Note: the PDK is modified. The flow below ran on IHP SG13G2 with a modified .lib file, in which the cells' delays, pin capacitances and power were randomly rescaled. The results are therefore not those of the original IHP SG13G2. The other PDK files (.lef, .gds, wire RC) are unchanged.

### config.mk
export PLATFORM = ihp-sg13g2
export DESIGN_NAME = dx_pipeline_stage_flat
export DESIGN_NICKNAME = d
export VERILOG_FILES = /design/src/rtl/dx_pipeline_stage_if.sv /design/src/rtl/dx_pipeline_stage.sv /design/src/flat_wrapper.sv
export SDC_FILE = /design/constraint.sdc
export NUM_CORES = 1
export LEC_CHECK = 0
export BUFFER_PORTS_ARGS = -buffer_cell sg13g2_buf_2
export CAP_MARGIN = 5
export CELL_PAD_IN_SITES_DETAIL_PLACEMENT = 0
export CELL_PAD_IN_SITES_GLOBAL_PLACEMENT = 1
export CORE_ASPECT_RATIO = 1.4
export CORE_MARGIN = 20
export CORE_UTILIZATION = 30
export DETAILED_ROUTE_END_ITERATION = 8
export LIB_FILES = /design/modified/sg13g2_stdcell_typ_1p20V_25C.lib
export PLACE_DENSITY_LB_ADDON = 0.3
export SYNTH_ARGS = -nofsm -noshare
export SYNTH_HDL_FRONTEND = slang
export SYNTH_SLANG_ARGS = --single-unit
export TNS_END_PERCENT = 10
### constraint.sdc
create_clock -name clk -period 1.3 [get_ports clk]
set_input_delay 0.195 -clock clk [delete_from_list [all_inputs] [get_ports clk]]
set_output_delay 0.195 -clock clk [all_outputs]
set_load 0.005 [all_outputs]
### src/rtl/dx_pipeline_stage_if.sv
// Decode-to-execute bus: decoded instruction fields coming in from decode,
// the registered D/X stage contents going out to execute, plus the
// hazard/halt status lines shared with fetch and decode.
interface dx_pipeline_stage_if #(
    parameter int DATA_W = 16,
    parameter int REG_AW = 4
);
    logic              D_valid;
    logic [REG_AW-1:0] D_reg_source1;
    logic [REG_AW-1:0] D_reg_source2;
    logic [REG_AW-1:0] D_reg_dest;
    logic              D_uses_src1;
    logic              D_uses_src2;
    logic              D_RegWrite;
    logic              D_MemRead;
    logic              D_MemWrite;
    logic              D_halt;
    logic [DATA_W-1:0] D_data1;
    logic [DATA_W-1:0] D_data2;
    logic [DATA_W-1:0] D_imm;
    logic              X_flush;

    logic              D_X_valid;
    logic              D_X_RegWrite;
    logic              D_X_MemRead;
    logic              D_X_MemWrite;
    logic [REG_AW-1:0] D_X_reg_source1;
    logic [REG_AW-1:0] D_X_reg_source2;
    logic [REG_AW-1:0] D_X_reg_dest;
    logic [DATA_W-1:0] D_X_data1;
    logic [DATA_W-1:0] D_X_data2;
    logic [DATA_W-1:0] D_X_imm;
    logic              stall_FD;
    logic              halted;
    logic [15:0]       stall_count;

    // Decode side / environment: drives the D inputs, observes the stage
    modport master (
        output D_valid, D_reg_source1, D_reg_source2, D_reg_dest,
               D_uses_src1, D_uses_src2, D_RegWrite, D_MemRead, D_MemWrite,
               D_halt, D_data1, D_data2, D_imm, X_flush,
        input  D_X_valid, D_X_RegWrite, D_X_MemRead, D_X_MemWrite,
               D_X_reg_source1, D_X_reg_source2, D_X_reg_dest,
               D_X_data1, D_X_data2, D_X_imm, stall_FD, halted, stall_count
    );

    // The D/X stage itself
    modport slave (
        input  D_valid, D_reg_source1, D_reg_source2, D_reg_dest,
               D_uses_src1, D_uses_src2, D_RegWrite, D_MemRead, D_MemWrite,
               D_halt, D_data1, D_data2, D_imm, X_flush,
        output D_X_valid, D_X_RegWrite, D_X_MemRead, D_X_MemWrite,
               D_X_reg_source1, D_X_reg_source2, D_X_reg_dest,
               D_X_data1, D_X_data2, D_X_imm, stall_FD, halted, stall_count
    );
endinterface

### src/rtl/dx_pipeline_stage.sv
// D/X pipeline register with load-use hazard detection, branch flush and a
// halt drain sequence. Anything that cannot be resolved by forwarding turns
// into a bubble in D/X while fetch/decode are held.
module dx_pipeline_stage #(
    parameter int DATA_W       = 16,
    parameter int REG_AW       = 4,
    parameter int DRAIN_CYCLES = 3
) (
    input  logic clk,
    input  logic rst_n,
    dx_pipeline_stage_if.slave dx
);
    localparam int CW = (DRAIN_CYCLES > 1) ? $clog2(DRAIN_CYCLES) + 1 : 1;

    typedef enum logic [1:0] {RUN, DRAIN, HALTED} state_t;

    state_t            state, next_state;
    logic [CW-1:0]     drain_cnt, next_drain;
    logic              halted_q;
    logic [15:0]       stall_cnt_q;

    logic              valid_q, reg_write_q, mem_read_q, mem_write_q;
    logic [REG_AW-1:0] src1_q, src2_q, dest_q;
    logic [DATA_W-1:0] data1_q, data2_q, imm_q;

    logic              take_d;
    logic              stall;
    logic              count_stall;
    logic              load_in_dx;
    logic              match1, match2;
    logic              load_use;

    // Load-use hazard: a real load with a nonzero dest sits in D/X and the
    // decode instruction reads that register. A store whose only dependency
    // is its data operand (src2) is served by the MEM-to-MEM path instead.
    always_comb begin
        load_in_dx = valid_q && mem_read_q && (dest_q != '0);
        match1     = dx.D_uses_src1 && (dx.D_reg_source1 == dest_q);
        match2     = dx.D_uses_src2 && (dx.D_reg_source2 == dest_q);
        load_use   = load_in_dx && dx.D_valid &&
                     (match1 || (match2 && !dx.D_MemWrite));
    end

    // Next-state logic: flush beats load-use beats a normal load in RUN;
    // DRAIN counts down with bubbles, HALTED holds everything until reset.
    always_comb begin
        next_state  = state;
        next_drain  = drain_cnt;
        take_d      = 1'b0;
        stall       = 1'b0;
        count_stall = 1'b0;
        case (state)
            RUN: begin
                if (dx.X_flush) begin
                    take_d = 1'b0;
                end else if (load_use) begin
                    stall       = 1'b1;
                    count_stall = 1'b1;
                end else begin
                    take_d = 1'b1;
                    if (dx.D_valid && dx.D_halt) begin
                        next_state = DRAIN;
                        next_drain = CW'(DRAIN_CYCLES - 1);
                    end
                end
            end
            DRAIN: begin
                stall = 1'b1;
                if (drain_cnt == '0) begin
                    next_state = HALTED;
                end else begin
                    next_drain = drain_cnt - 1'b1;
                end
            end
            HALTED: begin
                stall = 1'b1;
            end
            default: begin
                next_state = RUN;
            end
        endcase
    end

    // State register, drain counter and the registered halted flag
    always_ff @(posedge clk or negedge rst_n) begin
        if (!rst_n) begin
            state     <= RUN;
            drain_cnt <= '0;
            halted_q  <= 1'b0;
        end else begin
            state     <= next_state;
            drain_cnt <= next_drain;
            halted_q  <= (next_state == HALTED);
        end
    end

    // Load-use stall counter, saturating so it never wraps back to zero
    always_ff @(posedge clk or negedge rst_n) begin
        if (!rst_n) begin
            stall_cnt_q <= '0;
        end else if (count_stall && (stall_cnt_q != 16'hFFFF)) begin
            stall_cnt_q <= stall_cnt_q + 16'd1;
        end
    end

    // D/X register: latch decode (controls gated by valid, a halt carries no
    // controls) or load an all-zero bubble
    always_ff @(posedge clk or negedge rst_n) begin
        if (!rst_n) begin
            valid_q     <= 1'b0;
            reg_write_q <= 1'b0;
            mem_read_q  <= 1'b0;
            mem_write_q <= 1'b0;
            src1_q      <= '0;
            src2_q      <= '0;
            dest_q      <= '0;
            data1_q     <= '0;
            data2_q     <= '0;
            imm_q       <= '0;
        end else if (take_d) begin
            valid_q     <= dx.D_valid;
            reg_write_q <= dx.D_valid && !dx.D_halt && dx.D_RegWrite;
            mem_read_q  <= dx.D_valid && !dx.D_halt && dx.D_MemRead;
            mem_write_q <= dx.D_valid && !dx.D_halt && dx.D_MemWrite;
            src1_q      <= dx.D_reg_source1;
            src2_q      <= dx.D_reg_source2;
            dest_q      <= dx.D_reg_dest;
            data1_q     <= dx.D_data1;
            data2_q     <= dx.D_data2;
            imm_q       <= dx.D_imm;
        end else begin
            valid_q     <= 1'b0;
            reg_write_q <= 1'b0;
            mem_read_q  <= 1'b0;
            mem_write_q <= 1'b0;
            src1_q      <= '0;
            src2_q      <= '0;
            dest_q      <= '0;
            data1_q     <= '0;
            data2_q     <= '0;
            imm_q       <= '0;
        end
    end

    assign dx.D_X_valid       = valid_q;
    assign dx.D_X_RegWrite    = reg_write_q;
    assign dx.D_X_MemRead     = mem_read_q;
    assign dx.D_X_MemWrite    = mem_write_q;
    assign dx.D_X_reg_source1 = src1_q;
    assign dx.D_X_reg_source2 = src2_q;
    assign dx.D_X_reg_dest    = dest_q;
    assign dx.D_X_data1       = data1_q;
    assign dx.D_X_data2       = data2_q;
    assign dx.D_X_imm         = imm_q;
    assign dx.stall_FD        = stall;
    assign dx.halted          = halted_q;
    assign dx.stall_count     = stall_cnt_q;
endmodule

### src/flat_wrapper.sv
// flat-port wrapper written by rule: the top's interface ports become plain ports
module dx_pipeline_stage_flat 
#(
    parameter int DATA_W       = 16,
    parameter int REG_AW       = 4,
    parameter int DRAIN_CYCLES = 3
)
  (clk, rst_n, dx_D_valid, dx_D_reg_source1, dx_D_reg_source2, dx_D_reg_dest, dx_D_uses_src1, dx_D_uses_src2, dx_D_RegWrite, dx_D_MemRead, dx_D_MemWrite, dx_D_halt, dx_D_data1, dx_D_data2, dx_D_imm, dx_X_flush, dx_D_X_valid, dx_D_X_RegWrite, dx_D_X_MemRead, dx_D_X_MemWrite, dx_D_X_reg_source1, dx_D_X_reg_source2, dx_D_X_reg_dest, dx_D_X_data1, dx_D_X_data2, dx_D_X_imm, dx_stall_FD, dx_halted, dx_stall_count);
  dx_pipeline_stage_if #(.DATA_W(DATA_W), .REG_AW(REG_AW)) dx_i ();
  input  logic clk;
  input  logic rst_n;
  input wire logic [$bits(dx_i.D_valid)-1:0] dx_D_valid;
  input wire logic [$bits(dx_i.D_reg_source1)-1:0] dx_D_reg_source1;
  input wire logic [$bits(dx_i.D_reg_source2)-1:0] dx_D_reg_source2;
  input wire logic [$bits(dx_i.D_reg_dest)-1:0] dx_D_reg_dest;
  input wire logic [$bits(dx_i.D_uses_src1)-1:0] dx_D_uses_src1;
  input wire logic [$bits(dx_i.D_uses_src2)-1:0] dx_D_uses_src2;
  input wire logic [$bits(dx_i.D_RegWrite)-1:0] dx_D_RegWrite;
  input wire logic [$bits(dx_i.D_MemRead)-1:0] dx_D_MemRead;
  input wire logic [$bits(dx_i.D_MemWrite)-1:0] dx_D_MemWrite;
  input wire logic [$bits(dx_i.D_halt)-1:0] dx_D_halt;
  input wire logic [$bits(dx_i.D_data1)-1:0] dx_D_data1;
  input wire logic [$bits(dx_i.D_data2)-1:0] dx_D_data2;
  input wire logic [$bits(dx_i.D_imm)-1:0] dx_D_imm;
  input wire logic [$bits(dx_i.X_flush)-1:0] dx_X_flush;
  output wire logic [$bits(dx_i.D_X_valid)-1:0] dx_D_X_valid;
  output wire logic [$bits(dx_i.D_X_RegWrite)-1:0] dx_D_X_RegWrite;
  output wire logic [$bits(dx_i.D_X_MemRead)-1:0] dx_D_X_MemRead;
  output wire logic [$bits(dx_i.D_X_MemWrite)-1:0] dx_D_X_MemWrite;
  output wire logic [$bits(dx_i.D_X_reg_source1)-1:0] dx_D_X_reg_source1;
  output wire logic [$bits(dx_i.D_X_reg_source2)-1:0] dx_D_X_reg_source2;
  output wire logic [$bits(dx_i.D_X_reg_dest)-1:0] dx_D_X_reg_dest;
  output wire logic [$bits(dx_i.D_X_data1)-1:0] dx_D_X_data1;
  output wire logic [$bits(dx_i.D_X_data2)-1:0] dx_D_X_data2;
  output wire logic [$bits(dx_i.D_X_imm)-1:0] dx_D_X_imm;
  output wire logic [$bits(dx_i.stall_FD)-1:0] dx_stall_FD;
  output wire logic [$bits(dx_i.halted)-1:0] dx_halted;
  output wire logic [$bits(dx_i.stall_count)-1:0] dx_stall_count;
  assign dx_i.D_valid = dx_D_valid;
  assign dx_i.D_reg_source1 = dx_D_reg_source1;
  assign dx_i.D_reg_source2 = dx_D_reg_source2;
  assign dx_i.D_reg_dest = dx_D_reg_dest;
  assign dx_i.D_uses_src1 = dx_D_uses_src1;
  assign dx_i.D_uses_src2 = dx_D_uses_src2;
  assign dx_i.D_RegWrite = dx_D_RegWrite;
  assign dx_i.D_MemRead = dx_D_MemRead;
  assign dx_i.D_MemWrite = dx_D_MemWrite;
  assign dx_i.D_halt = dx_D_halt;
  assign dx_i.D_data1 = dx_D_data1;
  assign dx_i.D_data2 = dx_D_data2;
  assign dx_i.D_imm = dx_D_imm;
  assign dx_i.X_flush = dx_X_flush;
  assign dx_D_X_valid = dx_i.D_X_valid;
  assign dx_D_X_RegWrite = dx_i.D_X_RegWrite;
  assign dx_D_X_MemRead = dx_i.D_X_MemRead;
  assign dx_D_X_MemWrite = dx_i.D_X_MemWrite;
  assign dx_D_X_reg_source1 = dx_i.D_X_reg_source1;
  assign dx_D_X_reg_source2 = dx_i.D_X_reg_source2;
  assign dx_D_X_reg_dest = dx_i.D_X_reg_dest;
  assign dx_D_X_data1 = dx_i.D_X_data1;
  assign dx_D_X_data2 = dx_i.D_X_data2;
  assign dx_D_X_imm = dx_i.D_X_imm;
  assign dx_stall_FD = dx_i.stall_FD;
  assign dx_halted = dx_i.halted;
  assign dx_stall_count = dx_i.stall_count;
  dx_pipeline_stage #(.DATA_W(DATA_W), .REG_AW(REG_AW), .DRAIN_CYCLES(DRAIN_CYCLES)) u_core (.clk(clk), .rst_n(rst_n), .dx(dx_i));
endmodule
### ihp-sg13g2_excerpts/config.mk
# Excerpt of ihp-sg13g2/config.mk
# The design's config.mk overrides what is set with ?=.
export DONT_USE_CELLS += \
sg13g2_lgcp_1 \
sg13g2_sighold \
sg13g2_slgcp_1 \
sg13g2_dfrbp_2
export CORE_MARGIN ?= 17.5
export PLACE_DENSITY ?= 0.65
export MIN_ROUTING_LAYER    ?= Metal2
export MAX_ROUTING_LAYER    ?= Metal5
### ihp-sg13g2_excerpts/tech.lef
# Excerpt of ihp-sg13g2/lef/sg13g2_tech.lef
LAYER Metal2
  TYPE ROUTING ;
  DIRECTION VERTICAL ;
  PITCH 0.48 ;
  WIDTH 0.20 ;
END Metal2
LAYER Metal3
  TYPE ROUTING ;
  DIRECTION HORIZONTAL ;
  PITCH 0.42 ;
  WIDTH 0.20 ;
END Metal3
LAYER Metal4
  TYPE ROUTING ;
  DIRECTION VERTICAL ;
  PITCH 0.48 ;
  WIDTH 0.20 ;
END Metal4
LAYER Metal5
  TYPE ROUTING ;
  DIRECTION HORIZONTAL ;
  PITCH 0.42 ;
  WIDTH 0.20 ;
END Metal5
# Excerpt of ihp-sg13g2/lef/sg13g2_stdcell.lef
SITE CoreSite
  CLASS CORE ;
  SIZE 0.48 BY 3.78 ;
END CoreSite
### ihp-sg13g2_excerpts/setRC.tcl
# Excerpt of ihp-sg13g2/setRC.tcl
# kohm/um and pF/um, for estimates until the routed wires are extracted.
set_layer_rc -layer Metal2 -resistance 2.53519E-03 -capacitance 1.69121E-04
set_layer_rc -layer Metal3 -resistance 1.54329E-03 -capacitance 1.82832E-04
set_layer_rc -layer Metal4 -resistance 6.31424E-04 -capacitance 1.66454E-04
set_layer_rc -layer Metal5 -resistance 6.84051E-04 -capacitance 8.57431E-05
set_wire_rc -signal -resistance 2.07259E-03 -capacitance 1.73072E-04
set_wire_rc -clock -resistance 2.48603E-03 -capacitance 1.44812E-04
### ihp-sg13g2_excerpts/modified/cells.lib
/* Modified .lib (not the original IHP SG13G2 values) */
/* An excerpt, not the whole library; the values are the modified ones that the flow read. Cells:
   for some kinds of gate, the type with the most total area after synthesis of run 1. Some cells of
   the worst setup path after synthesis of run 1 are included. Some of that path's arcs have their
   delay table, with only the index points near the path's slews and loads. Of an arc's conditions,
   only those that set its delay on the path are kept. Further tables are examples, with their first
   few index points only. Other cells, attributes and tables are omitted. */
/* /design/modified/sg13g2_stdcell_typ_1p20V_25C.lib (modified) */
library (sg13g2_stdcell_typ_1p20V_25C) {
  delay_model : table_lookup;
  capacitive_load_unit (1,pf);
  leakage_power_unit : "1pW";
  time_unit : "1ns";
  voltage_unit : "1V";
  nom_voltage : 1.2;
  power_lut_template (POWER_7x7ds1) {
    variable_1 : input_transition_time;
    variable_2 : total_output_net_capacitance;
  }
  lu_table_template (TIMING_DELAY_7x7ds1) {
    variable_1 : input_net_transition;
    variable_2 : total_output_net_capacitance;
  }
  power_lut_template (passive_POWER_7x1ds1) {
    variable_1 : input_transition_time;
  }
  cell (sg13g2_a22oi_1) {
    area : 10.8486;
    cell_leakage_power : 213.852;
    pin (Y) {
      direction : "output";
      function : "!((A1*A2)+(B1*B2))";
      timing () {
        related_pin : "A2";
        timing_sense : negative_unate;
        timing_type : combinational;
        when : "(A1 * B1)";
        cell_rise (TIMING_DELAY_7x7ds1) {
          index_1 ("0.0186, 0.0966");
          index_2 ("0.001, 0.0234");
          values ( \
            "0.0767392, 0.240212", \
            "0.114296, 0.282439" \
          );
        }
      }
    }
    pin (A1) {
      direction : "input";
      capacitance : 0.00310361;
    }
    pin (A2) {
      direction : "input";
      capacitance : 0.00309569;
    }
    pin (B1) {
      direction : "input";
      capacitance : 0.00303787;
    }
    pin (B2) {
      direction : "input";
      capacitance : 0.00301539;
    }
  }
  cell (sg13g2_and2_1) {
    area : 9.072;
    cell_leakage_power : 137.61;
    pin (X) {
      direction : "output";
      function : "(A*B)";
      timing () {
        related_pin : "A";
        timing_sense : positive_unate;
        timing_type : combinational;
        cell_rise (TIMING_DELAY_7x7ds1) {
          index_1 ("0.0186, 0.0966");
          index_2 ("0.001, 0.0234");
          values ( \
            "0.052375, 0.106715", \
            "0.0778049, 0.132914" \
          );
        }
      }
      internal_power () {
        related_pin : "B";
        rise_power (POWER_7x7ds1) {
          index_1 ("0.0186, 0.0966, 0.174");
          index_2 ("0.001, 0.0234, 0.039");
          values ( \
            "0.00882037, 0.00927466, 0.00927731", \
            "0.00854209, 0.00894876, 0.0090575", \
            "0.0084914, 0.00883039, 0.00886963" \
          );
        }
      }
    }
    pin (A) {
      direction : "input";
      capacitance : 0.00183064;
    }
    pin (B) {
      direction : "input";
      capacitance : 0.00182601;
    }
  }
  cell (sg13g2_buf_1) {
    area : 7.2576;
    cell_leakage_power : 219.531;
    pin (X) {
      direction : "output";
      function : "A";
    }
    pin (A) {
      direction : "input";
      capacitance : 0.00237656;
    }
  }
  cell (sg13g2_buf_4) {
    area : 14.5152;
    pin (X) {
      direction : "output";
      function : "A";
      timing () {
        related_pin : "A";
        timing_sense : positive_unate;
        timing_type : combinational;
        cell_rise (TIMING_DELAY_7x7ds1) {
          index_1 ("0.0966, 0.174, 0.3294, 0.6408");
          index_2 ("0.001, 0.0936");
          values ( \
            "0.137326, 0.231012", \
            "0.173324, 0.270027", \
            "0.22694, 0.330189", \
            "0.305486, 0.419213" \
          );
        }
      }
    }
    pin (A) {
      direction : "input";
      capacitance : 0.00388726;
    }
  }
  cell (sg13g2_dfrbpq_1) {
    area : 48.9888;
    cell_leakage_power : 541.147;
    pin (Q) {
      direction : "output";
      function : "IQ";
      timing () {
        related_pin : "CLK";
        timing_sense : non_unate;
        timing_type : rising_edge;
        cell_fall (TIMING_DELAY_7x7ds1) {
          index_1 ("0.0186, 0.0966, 0.174");
          index_2 ("0.001, 0.0234");
          values ( \
            "0.132685, 0.179841", \
            "0.165029, 0.212294", \
            "0.186772, 0.234012" \
          );
        }
      }
    }
    pin (CLK) {
      direction : "input";
      capacitance : 0.00268659;
      internal_power () {
        rise_power (passive_POWER_7x1ds1) {
          index_1 ("0.0186, 0.0966, 0.174");
          values ( \
            "0.0119305, 0.0115133, 0.0115419" \
          );
        }
      }
    }
    pin (D) {
      direction : "input";
      capacitance : 0.00137703;
    }
    pin (RESET_B) {
      direction : "input";
      capacitance : 0.00493406;
    }
    ff (IQ,IQN) {
      clear : "RESET_B'";
      clocked_on : "CLK";
      next_state : "D";
    }
  }
  cell (sg13g2_inv_1) {
    area : 5.4432;
    cell_leakage_power : 77.4939;
    pin (Y) {
      direction : "output";
      function : "!(A)";
      timing () {
        related_pin : "A";
        timing_sense : negative_unate;
        timing_type : combinational;
        cell_rise (TIMING_DELAY_7x7ds1) {
          index_1 ("0.0186, 0.0966");
          index_2 ("0.001, 0.0234, 0.039");
          values ( \
            "0.0187139, 0.0772562, 0.116605", \
            "0.0362484, 0.115915, 0.156831" \
          );
        }
      }
    }
    pin (A) {
      direction : "input";
      capacitance : 0.00289612;
    }
  }
  cell (sg13g2_mux2_1) {
    area : 18.144;
    cell_leakage_power : 468.044;
    pin (X) {
      direction : "output";
      function : "(!S*A0)+(S*A1)";
      timing () {
        related_pin : "A0";
        timing_sense : positive_unate;
        timing_type : combinational;
        cell_rise (TIMING_DELAY_7x7ds1) {
          index_1 ("0.0186, 0.0966, 0.174");
          index_2 ("0.001, 0.0234, 0.039");
          values ( \
            "0.111978, 0.212073, 0.27499", \
            "0.162314, 0.262881, 0.325934", \
            "0.196567, 0.2984, 0.361656" \
          );
        }
      }
    }
    pin (A0) {
      direction : "input";
      capacitance : 0.00255811;
    }
    pin (A1) {
      direction : "input";
      capacitance : 0.00265384;
    }
    pin (S) {
      direction : "input";
      capacitance : 0.00464629;
    }
  }
  cell (sg13g2_nand3b_1) {
    area : 12.7008;
    pin (Y) {
      direction : "output";
      function : "!(!A_N*B*C)";
      timing () {
        related_pin : "C";
        timing_sense : negative_unate;
        timing_type : combinational;
        cell_fall (TIMING_DELAY_7x7ds1) {
          index_1 ("0.0186, 0.0966");
          index_2 ("0.001, 0.0234, 0.039");
          values ( \
            "0.072884, 0.237536, 0.350326", \
            "0.103118, 0.274611, 0.388006" \
          );
        }
      }
    }
    pin (A_N) {
      direction : "input";
      capacitance : 0.00208921;
    }
    pin (B) {
      direction : "input";
      capacitance : 0.0027947;
    }
    pin (C) {
      direction : "input";
      capacitance : 0.00281045;
    }
  }
  cell (sg13g2_nand4_1) {
    area : 10.8864;
    cell_leakage_power : 115.38;
    pin (Y) {
      direction : "output";
      function : "!(A*B*C*D)";
    }
    pin (A) {
      direction : "input";
      capacitance : 0.00269877;
    }
    pin (B) {
      direction : "input";
      capacitance : 0.00282972;
    }
    pin (C) {
      direction : "input";
      capacitance : 0.00284733;
    }
    pin (D) {
      direction : "input";
      capacitance : 0.00281938;
    }
  }
  cell (sg13g2_nor4_2) {
    area : 21.7728;
    cell_leakage_power : 363.154;
    pin (Y) {
      direction : "output";
      function : "!(A+B+C+D)";
      timing () {
        related_pin : "A";
        timing_sense : negative_unate;
        timing_type : combinational;
        cell_fall (TIMING_DELAY_7x7ds1) {
          index_1 ("0.0966, 0.174");
          index_2 ("0.001, 0.0468");
          values ( \
            "0.0705978, 0.151772", \
            "0.0943844, 0.195219" \
          );
        }
      }
    }
    pin (A) {
      direction : "input";
      capacitance : 0.0040888;
    }
    pin (B) {
      direction : "input";
      capacitance : 0.00405918;
    }
    pin (C) {
      direction : "input";
      capacitance : 0.00402716;
    }
    pin (D) {
      direction : "input";
      capacitance : 0.00392912;
    }
  }
  cell (sg13g2_o21ai_1) {
    area : 9.072;
    cell_leakage_power : 168.431;
    pin (Y) {
      direction : "output";
      function : "!((A1+A2)*B1)";
      timing () {
        related_pin : "A1";
        timing_sense : negative_unate;
        timing_type : combinational;
        cell_rise (TIMING_DELAY_7x7ds1) {
          index_1 ("0.0186, 0.0966");
          index_2 ("0.001, 0.0234");
          values ( \
            "0.0494627, 0.165484", \
            "0.0705577, 0.189464" \
          );
        }
      }
    }
    pin (A1) {
      direction : "input";
      capacitance : 0.00286582;
    }
    pin (A2) {
      direction : "input";
      capacitance : 0.00283951;
    }
    pin (B1) {
      direction : "input";
      capacitance : 0.00272819;
    }
  }
  cell (sg13g2_or4_1) {
    area : 14.5152;
    cell_leakage_power : 238.289;
    pin (X) {
      direction : "output";
      function : "(A+B+C+D)";
      timing () {
        related_pin : "A";
        timing_sense : positive_unate;
        timing_type : combinational;
        cell_rise (TIMING_DELAY_7x7ds1) {
          index_1 ("0.0186, 0.0966, 0.174");
          index_2 ("0.001, 0.0234, 0.039");
          values ( \
            "0.0857885, 0.174233, 0.230348", \
            "0.1405, 0.22875, 0.284884", \
            "0.178307, 0.268125, 0.324054" \
          );
        }
      }
    }
    pin (A) {
      direction : "input";
      capacitance : 0.00183737;
    }
    pin (B) {
      direction : "input";
      capacitance : 0.00177298;
    }
    pin (C) {
      direction : "input";
      capacitance : 0.00174972;
    }
    pin (D) {
      direction : "input";
      capacitance : 0.00169143;
    }
  }
  cell (sg13g2_xor2_1) {
    area : 14.5152;
    cell_leakage_power : 317.885;
    pin (X) {
      direction : "output";
      function : "(A^B)";
      timing () {
        related_pin : "A";
        timing_sense : non_unate;
        timing_type : combinational;
        cell_rise (TIMING_DELAY_7x7ds1) {
          index_1 ("0.0186, 0.0966, 0.174");
          index_2 ("0.001, 0.0234");
          values ( \
            "0.0593135, 0.192574", \
            "0.088213, 0.226005", \
            "0.105899, 0.254146" \
          );
        }
      }
      internal_power () {
        related_pin : "B";
        rise_power (POWER_7x7ds1) {
          index_1 ("0.0186, 0.0966, 0.174");
          index_2 ("0.001, 0.0234, 0.039");
          values ( \
            "0.0111323, 0.0104764, 0.0101373", \
            "0.0100406, 0.00995363, 0.00973452", \
            "0.00979676, 0.00982993, 0.00966913" \
          );
        }
      }
    }
    pin (A) {
      direction : "input";
      capacitance : 0.00453876;
    }
    pin (B) {
      direction : "input";
      capacitance : 0.00405713;
    }
  }
}
Results with the modified .lib:
# [Use of the excerpt's cells after synthesis of run 1]
[synth_cell_usage] cell="dfrbpq_1" n=85 total_area_um2=4164.0
[synth_cell_usage] cell="and2_1" n=65 total_area_um2=589.7
[synth_cell_usage] cell="xor2_1" n=19 total_area_um2=275.8
[synth_cell_usage] cell="nor4_2" n=6 total_area_um2=130.6
[synth_cell_usage] cell="nand4_1" n=8 total_area_um2=87.1
[synth_cell_usage] cell="buf_1" n=7 total_area_um2=50.8
[synth_cell_usage] cell="inv_1" n=9 total_area_um2=49.0
[synth_cell_usage] cell="o21ai_1" n=3 total_area_um2=27.2
[synth_cell_usage] cell="a22oi_1" n=2 total_area_um2=21.7
[synth_cell_usage] cell="mux2_1" n=1 total_area_um2=18.1
[synth_cell_usage] cell="buf_4" n=1 total_area_um2=14.5
[synth_cell_usage] cell="or4_1" n=1 total_area_um2=14.5
[synth_cell_usage] cell="nand3b_1" n=1 total_area_um2=12.7
[synth_cell_usage] cell="types not in the excerpt (17)" n=51 total_area_um2=502.6
[synth_cell_usage] cell="all cells" n=259 total_area_um2=5958.4

# [Cell delays on the worst setup path before layout of run 1]
# OpenSTA, ideal clock, no wires.
[synth_launch] kind="register to output" launch_clk_at_ns=0.0000
[synth_path_arcs] cell="dfrbpq_1" arc="CLK -> Q" edge_in_out="rise -> fall" in_slew_ns=0.0000 fanout=4 output_load_pF=0.0181 arc_delay_ns=0.1610 t_out_ns=0.1610
[synth_path_arcs] cell="nor4_2" arc="A -> Y" edge_in_out="fall -> rise" in_slew_ns=0.0546 fanout=2 output_load_pF=0.0081 arc_delay_ns=0.1904 t_out_ns=0.3514
[synth_path_arcs] cell="nor4_2" arc="A -> Y" edge_in_out="rise -> fall" in_slew_ns=0.1517 fanout=2 output_load_pF=0.0060 arc_delay_ns=0.0979 t_out_ns=0.4493
[synth_path_arcs] cell="a22oi_1" arc="A2 -> Y" edge_in_out="fall -> rise" in_slew_ns=0.0632 fanout=8 output_load_pF=0.0185 arc_delay_ns=0.2280 t_out_ns=0.6772
[synth_path_arcs] cell="buf_4" arc="A -> X" edge_in_out="rise -> rise" in_slew_ns=0.2417 fanout=10 output_load_pF=0.0250 arc_delay_ns=0.2225 t_out_ns=0.8998
[synth_path_arcs] cell="nand2b_1" arc="A_N -> Y" edge_in_out="rise -> rise" in_slew_ns=0.0627 fanout=2 output_load_pF=0.0059 arc_delay_ns=0.1031 t_out_ns=1.0029
[synth_path_arcs] cell="nand3b_1" arc="C -> Y" edge_in_out="rise -> fall" in_slew_ns=0.0654 fanout=1 output_load_pF=0.0050 arc_delay_ns=0.1212 t_out_ns=1.1241
[synth_capture] arrival_ns=1.1241 required_time_ns=1.1050 path_slack_ns=-0.0191

Results with the modified .lib:
==> results of run 1 <==
-- worst paths after layout --
check,start,to,slack [ns],cells after the start
worst max-delay path,u_core.dx.D_X_reg_dest[1]$_DFF_PN0_,dx_stall_FD,-0.43,7
worst min-delay path,dx_D_MemWrite,u_core.dx.D_X_MemWrite$_DFF_PN0_,0.06,3
worst max register to register,u_core.dx.D_X_reg_dest[1]$_DFF_PN0_,u_core.drain_cnt[2]$_DFFE_PN0P_,-0.23,8
worst min register to register,u_core.drain_cnt[2]$_DFFE_PN0P_,u_core.dx.halted$_DFF_PN0_,0.24,1
max in group asynchronous,rst_n,u_core.dx.D_X_reg_source2[3]$_DFF_PN0_,0.75,3
min in group asynchronous,rst_n,u_core.dx.D_X_data1[15]$_DFF_PN0_,0.10,1
-- logic make-up (layout without fill, tap and decap cells) --
logic type	after synthesis	after routing
simple gates	125	125
flops	85	85
xor+xnor	22	22
buf+inv	18	321
compound gates	8	8
mux	1	1
-- flip-flops by register name, summed over array words and instances, names as in the netlist --
name                       cells
u_core.dx.D_X_data2           16
u_core.state                   1
u_core.dx.D_X_reg_dest         4
u_core.dx.D_X_MemRead          1
u_core.dx.D_X_imm             16
u_core.dx.D_X_reg_source1      4
u_core.dx.halted               1
u_core.dx.stall_count         16
u_core.dx.D_X_RegWrite         1
u_core.dx.D_X_valid            1
u_core.dx.D_X_data1           16
u_core.dx.D_X_reg_source2      4
u_core.dx.D_X_MemWrite         1
u_core.drain_cnt               3
-- what timing repair did --
| item | in CTS | in global routing |
|---|---|---|
| hold buffers | 62 | 0 |
| hold endpoints to repair | 62 | 0 |
| pin swaps | 31 | 28 |
| endpoints found under the setup margin | 72 | 79 |
| setup buffers | 5 | 6 |
| resized for setup | 16 | 24 |
-- stage by stage --
| step | power [W] | util | setup TNS [ns] | area [um^2] | hold slack [ns] |
|---|---|---|---|---|---|
| 2_1_floorplan | 0.00491 | - | 0 | 5960 | 0.213 |
| 3_3_place_gp | 0.00584 | 0.407 | -10.70 | 7850 | 0.227 |
| 3_5_place_dp | 0.00586 | 0.407 | -11.54 | 7850 | 0.231 |
| 4_1_cts | 0.0103 | 0.513 | -7.37 | 9890 | 0.0497 |
| 5_1_grt | 0.0107 | 0.526 | -18.50 | 10100 | 0.0420 |
| 6_report | 0.0104 | 0.526 | -10.81 | 10100 | 0.0567 |
-- synth_stat cells, types with 2 or more instances --
| cell type | instances |
|---|---|
| dfrbpq_1 | 85 |
| nand3_1 | 4 |
| nand2_1 | 6 |
| o21ai_1 | 3 |
| nand2b_1 | 5 |
| inv_1 | 9 |
| nor4_1 | 6 |
| nor2_1 | 3 |
| nor2b_1 | 4 |
| nor3_1 | 10 |
| a22oi_1 | 2 |
| xor2_1 | 19 |
| buf_1 | 7 |
| xnor2_1 | 3 |
| nand4_1 | 8 |
| nor4_2 | 6 |
| and2_1 | 65 |
| and3_1 | 2 |
-- cell type report --
class,count,area share
flip-flops and latches,85,0.411
repair buffers,284,0.326
multi-input cells,156,0.177
clock buffers,18,0.0748
clock inverters,10,0.00537
inverters,9,0.00483
-- layer usage --
metal,track usage,share of wire,vias up
Metal1,-,-,1530
Metal5,0,0,-
Metal3,0.0985,0.43,34
Metal2,0.166,0.55,1225
Metal4,0,0.011,0
-- worst register-to-register path: cells and delay by family, from the launching register on --
kind,cells,stage delay (ns)
AND/OR/NAND/NOR,4,0.55
buffers and inverters,3,0.44
AO/OA/AOI/OAI,1,0.27
flip-flops,1,0.17
-- power groups by stage --
stage / sequential, W / clock, W / combinational [W]
6_report: 0.00441 / 0.00404 / 0.00194
5_1_grt: 0.00443 / 0.00420 / 0.00206
4_1_cts: 0.00441 / 0.00410 / 0.00182
3_5_place_dp: 0.00445 / 0 / 0.00141
3_3_place_gp: 0.00444 / 0 / 0.00139
2_1_floorplan: 0.00445 / 0 / 0.000455
==> metrics.cfg, run 1 <==
[worst_setup_path]
crit_chain = nor4_2, nor4_2, a22oi_1, buf_4, nand2b_1, nand3b_1, buf_2
cp_max_fo = 4
cp_common_cell = nor4_2
start_kind = flop
critPathArrivalTime_ns = 1.53
critPathRequiredTime_ns = 1.11
crit_buf_inv = 2
cp_slowest_cell = nor4_2
max_stage_delay_ns = 0.21
endpoint_kind = output port
critPathTopFamily = simple AND/OR/NAND/NOR gates
crit_type = reg -> out

[power]
power_frac_comb = 0.187
vdd_drop_max_uv = 24000
seqPwrFrac = 0.424
internal-power_w = 0.00898
power.density_nw_per_um2 = 1030
p_leak_nw = 957
p_sw_w = 0.00142
p_sw_frac = 0.136
p_clk_frac = 0.389

[routing]
wl_metal3_um = 6690
drt_iter0_markers = 91
wl_metal4_um = 175
firstDrtPassIters = 5
num_vias = 2789
wirelength_metal2_um = 8530
viasPerCell = 4.96
ant_nets = 0
route.detailed.drc = 0
detail_route.wl_per_cell_um = 27.4
drt_wl_total_um = 15400

[run_status]
status = finished, violations left
violations = fanout limit, setup timing

[logic_synthesis]
synthXorXnorAreaFrac = 0.0536
syn_inst = 259
synth_compound_area_frac = 0.0143
yosys.area.top_type_share = 0.699
syn_area_per_cell_um2 = 23.0
synth-seq-cells = 85
synth_seq_area_share = 0.699
syn-num-nets = 329
synth_cell_types = 30
synth_comb_area_leader = simple AND/OR/NAND/NOR gates
ys_warn_count = 1
netlist_area_um2 = 5960
muxShareOfSynthArea = 0.00305
synth_top_area_cell = dfrbpq_1
synth_flop_cell = dfrbpq_1
yosys.area_share.simple = 0.210
synth_area_leaders = dfrbpq_1 70%, and2_1 9.9%, xor2_1 4.6%

[finish]
multi_input_area_um2 = 1800
syn_to_final_growth_pct = 70.1
fin_cells = 562
regArea_um2 = 4170
antenna_cells = 0
final_common_cell = buf_2
nets = 623
drive_above_1_share = 0.400
final_cell_mix = 160 x buf_2, 82 x dfrbpq_1, 65 x and2_1
fill_cells = 1043

[timing]
min_period_ns = 1.73
finalCritPeriodShare = 1.33
hold_violations = 0
drv_fanout = 1
max_slew_margin = 0.889
final.setup.worst_slack_ns = -0.427
timing.fmax_mhz = 579
setup_viol = 78
fin_worst_skew_ns = 0.00243
slew_viol_final = 0
worst_pin_slew_ns = 0.279
rsz0062_at_grt = true

[floorplanning]
dieArea_um2 = 32900
core-area_um2 = 19300
io_pins = 152
floorplan.initialDensity = 0.309
rows = 43
die_x_um = 159
tap_cells = 0
die_h_um = 207

[placement]
place_inst = 461
io_buffers = 151
dpl_worst_slack_ns = -0.257
routabilityCongestion = 0.590
hpwl_um = 11600

[cts]
cts.path.max_buffers = 2
insertion_delay_ns = 0.38
cts_tree = done
cts_buffers = 17
clk_pin_slew_worst_paths_ns = 0.04
h-tree-depth = 4
cts.sinks = 85
root_buffer = buf_8

[global_route]
overflow = 0
grt_pass1_wl_um = 22500
grt_pass1_vias = 2982
track_usage = 0.0639
antenna_found_initial = 0
grt_max_degree = 17

[job]
cap_viol_max_count = 0

[worst_hold_path]
hp-class = in -> reg

No activity file was read; power rests on OpenSTA's default activity.
==> run 2: changes to the inputs <==
- clock period: 1.3 -> 1.87 ns (I/O delays scaled with it)
Results with the modified .lib:
==> metrics.cfg, run 2 (synthesis gave the netlist of run 1 again) <==
[routing]
firstDrtPassIters = 4
route.detailed.drc = 0
ant_nets = 0
num_vias = 2467
drt_iter0_markers = 78
drt_wl_total_um = 14000
detail_route.wl_per_cell_um = 28.3
viasPerCell = 5.00

[timing]
worst_pin_slew_ns = 0.434
min_period_ns = 1.81
final.setup.worst_slack_ns = 0.0617
timing.fmax_mhz = 553
fin_worst_skew_ns = 0.00693
rsz0062_at_grt = true
drv_fanout = 1
setup_viol = 0
slew_viol_final = 0
hold_violations = 0
finalCritPeriodShare = 0.967
max_slew_margin = 0.827

[worst_setup_path]
start_kind = flop
crit_chain = nand3_1, buf_4, nor4_2, a22oi_1, nand2b_2, nand3b_1, buf_2
critPathArrivalTime_ns = 1.53
critPathTopFamily = simple AND/OR/NAND/NOR gates
cp_num_cells = 7
endpoint_kind = output port
r2r_cells = 14
cp_max_fo = 2
critPathRequiredTime_ns = 1.59
max_stage_delay_ns = 0.20
cp_slowest_cell = nand2b_2
crit_buf_inv = 2
crit_type = reg -> out

[global_route]
grt_pass1_vias = 2632
grt_max_degree = 17
antenna_found_initial = 0
overflow = 0
track_usage = 0.0590
grt_pass1_wl_um = 20500

[placement]
hpwl_um = 11300
routabilityCongestion = 0.572
dpl_worst_slack_ns = 0.0101
place_inst = 433
io_buffers = 151

[finish]
nets = 554
fin_cells = 493
antenna_cells = 0
final_cell_mix = 153 x buf_2, 83 x dfrbpq_1, 65 x and2_1
syn_to_final_growth_pct = 46.5
final_common_cell = buf_2
drive_above_1_share = 0.369

[worst_hold_path]
hp-class = in -> reg
whs_path_depth = 2

[power]
p_clk_frac = 0.419
vdd_drop_max_uv = 32500
p_sw_frac = 0.136
p_sw_w = 0.000908
power.density_nw_per_um2 = 764
power_frac_comb = 0.121
p_leak_nw = 1010
internal-power_w = 0.00576
seqPwrFrac = 0.460

[floorplanning]
dieArea_um2 = 32900
die_h_um = 207
die_x_um = 159
floorplan.initialDensity = 0.309
io_pins = 152
rows = 43
core-area_um2 = 19300
tap_cells = 0

[cts]
cts_buffers = 17
h-tree-depth = 4
insertion_delay_ns = 0.38
cts.path.max_buffers = 2
cts_tree = done
clk_pin_slew_worst_paths_ns = 0.04
root_buffer = buf_8
cts.sinks = 85

[run_status]
violations = fanout limit
status = finished, violations left

[job]
cap_viol_max_count = 0

[run 2: cell count changes in the layout (fill, tap and decap cells not counted), sizes merged]
| cell | previous run | this run |
|---|---|---|
| buf | 240 | 212 |
| dlygate4sd3 | 62 | 20 |
| inv | 19 | 20 |
[run 2: layout make-up]
type | count | area (um^2)
fillers | 1138 | 10500
flip-flops and latches | 85 | 4170
repair buffers | 215 | 2030
multi-input cells | 156 | 1680
clock buffers | 17 | 749
clock inverters | 11 | 59.9
inverters | 9 | 49.0
[run 2: through the flow]
step | utilization | total power (W) | cell area, um^2 | TNS, ns | hold WS [ns]
finish | 0.453 | 0.00667 | 8730 | 0 | 0.0438
global route | 0.453 | 0.00690 | 8730 | -0.117 | 0.000300
CTS | 0.435 | 0.00669 | 8380 | 0 | 0.0216
detailed placement | 0.389 | 0.00389 | 7490 | 0 | 0.233
global placement | 0.389 | 0.00388 | 7490 | 0 | 0.231
floorplan | - | 0.00341 | 5960 | 0 | 0.213
[run 2: worst paths after layout]
kind                                                  from                                endpoint  slack [ns]
min in group asynchronous                            rst_n  u_core.dx.D_X_reg_source1[0]$_DFF_PN0_        0.16
min                                          dx_D_RegWrite        u_core.dx.D_X_RegWrite$_DFF_PN0_        0.04
max in group asynchronous                            rst_n          u_core.dx.D_X_imm[7]$_DFF_PN0_        1.11
min reg2reg                u_core.drain_cnt[2]$_DFFE_PN0P_              u_core.dx.halted$_DFF_PN0_        0.24
max reg2reg                u_core.dx.D_X_MemRead$_DFF_PN0_   u_core.dx.stall_count[15]$_DFFE_PN0P_        0.07
max                        u_core.dx.D_X_MemRead$_DFF_PN0_                             dx_stall_FD        0.06
[run 2: worst register-to-register path, delay by kind of cell, from the launching register on]
kind	cells	stage delay (ns)
and+or+nand+nor	3	0.49
AOI/OAI and AO/OA	2	0.25
buffers and inverters	9	0.81
DFF	1	0.16
[run 2: power groups by stage]
stage	registers (W)	logic [W]	clock network (W)
finish	0.00307	0.000810	0.00279
global route	0.00308	0.000889	0.00293
CTS	0.00307	0.000789	0.00284
detailed placement	0.00310	0.000790	0
global placement	0.00309	0.000784	0
floorplan	0.00309	0.000316	0
[run 2: routing by layer]
| metal | up-vias | wire length [um] | global-route usage |
|---|---|---|---|
| Metal3 | 18 | 6330 | 0.0949 |
| Metal1 | 1390 | - | - |
| Metal5 | - | 0 | 0 |
| Metal2 | 1059 | 7500 | 0.148 |
| Metal4 | 0 | 127 | 0 |
[run 2: timing repair]
action                     in CTS  in global routing
hold buffers                    0                 20
pin swaps                       2                  6
setup buffers                  10                  3
hold endpoints to repair        0                 20
cloned                          0                  0
resized for setup               0                  3
setup endpoints to repair       1                  2
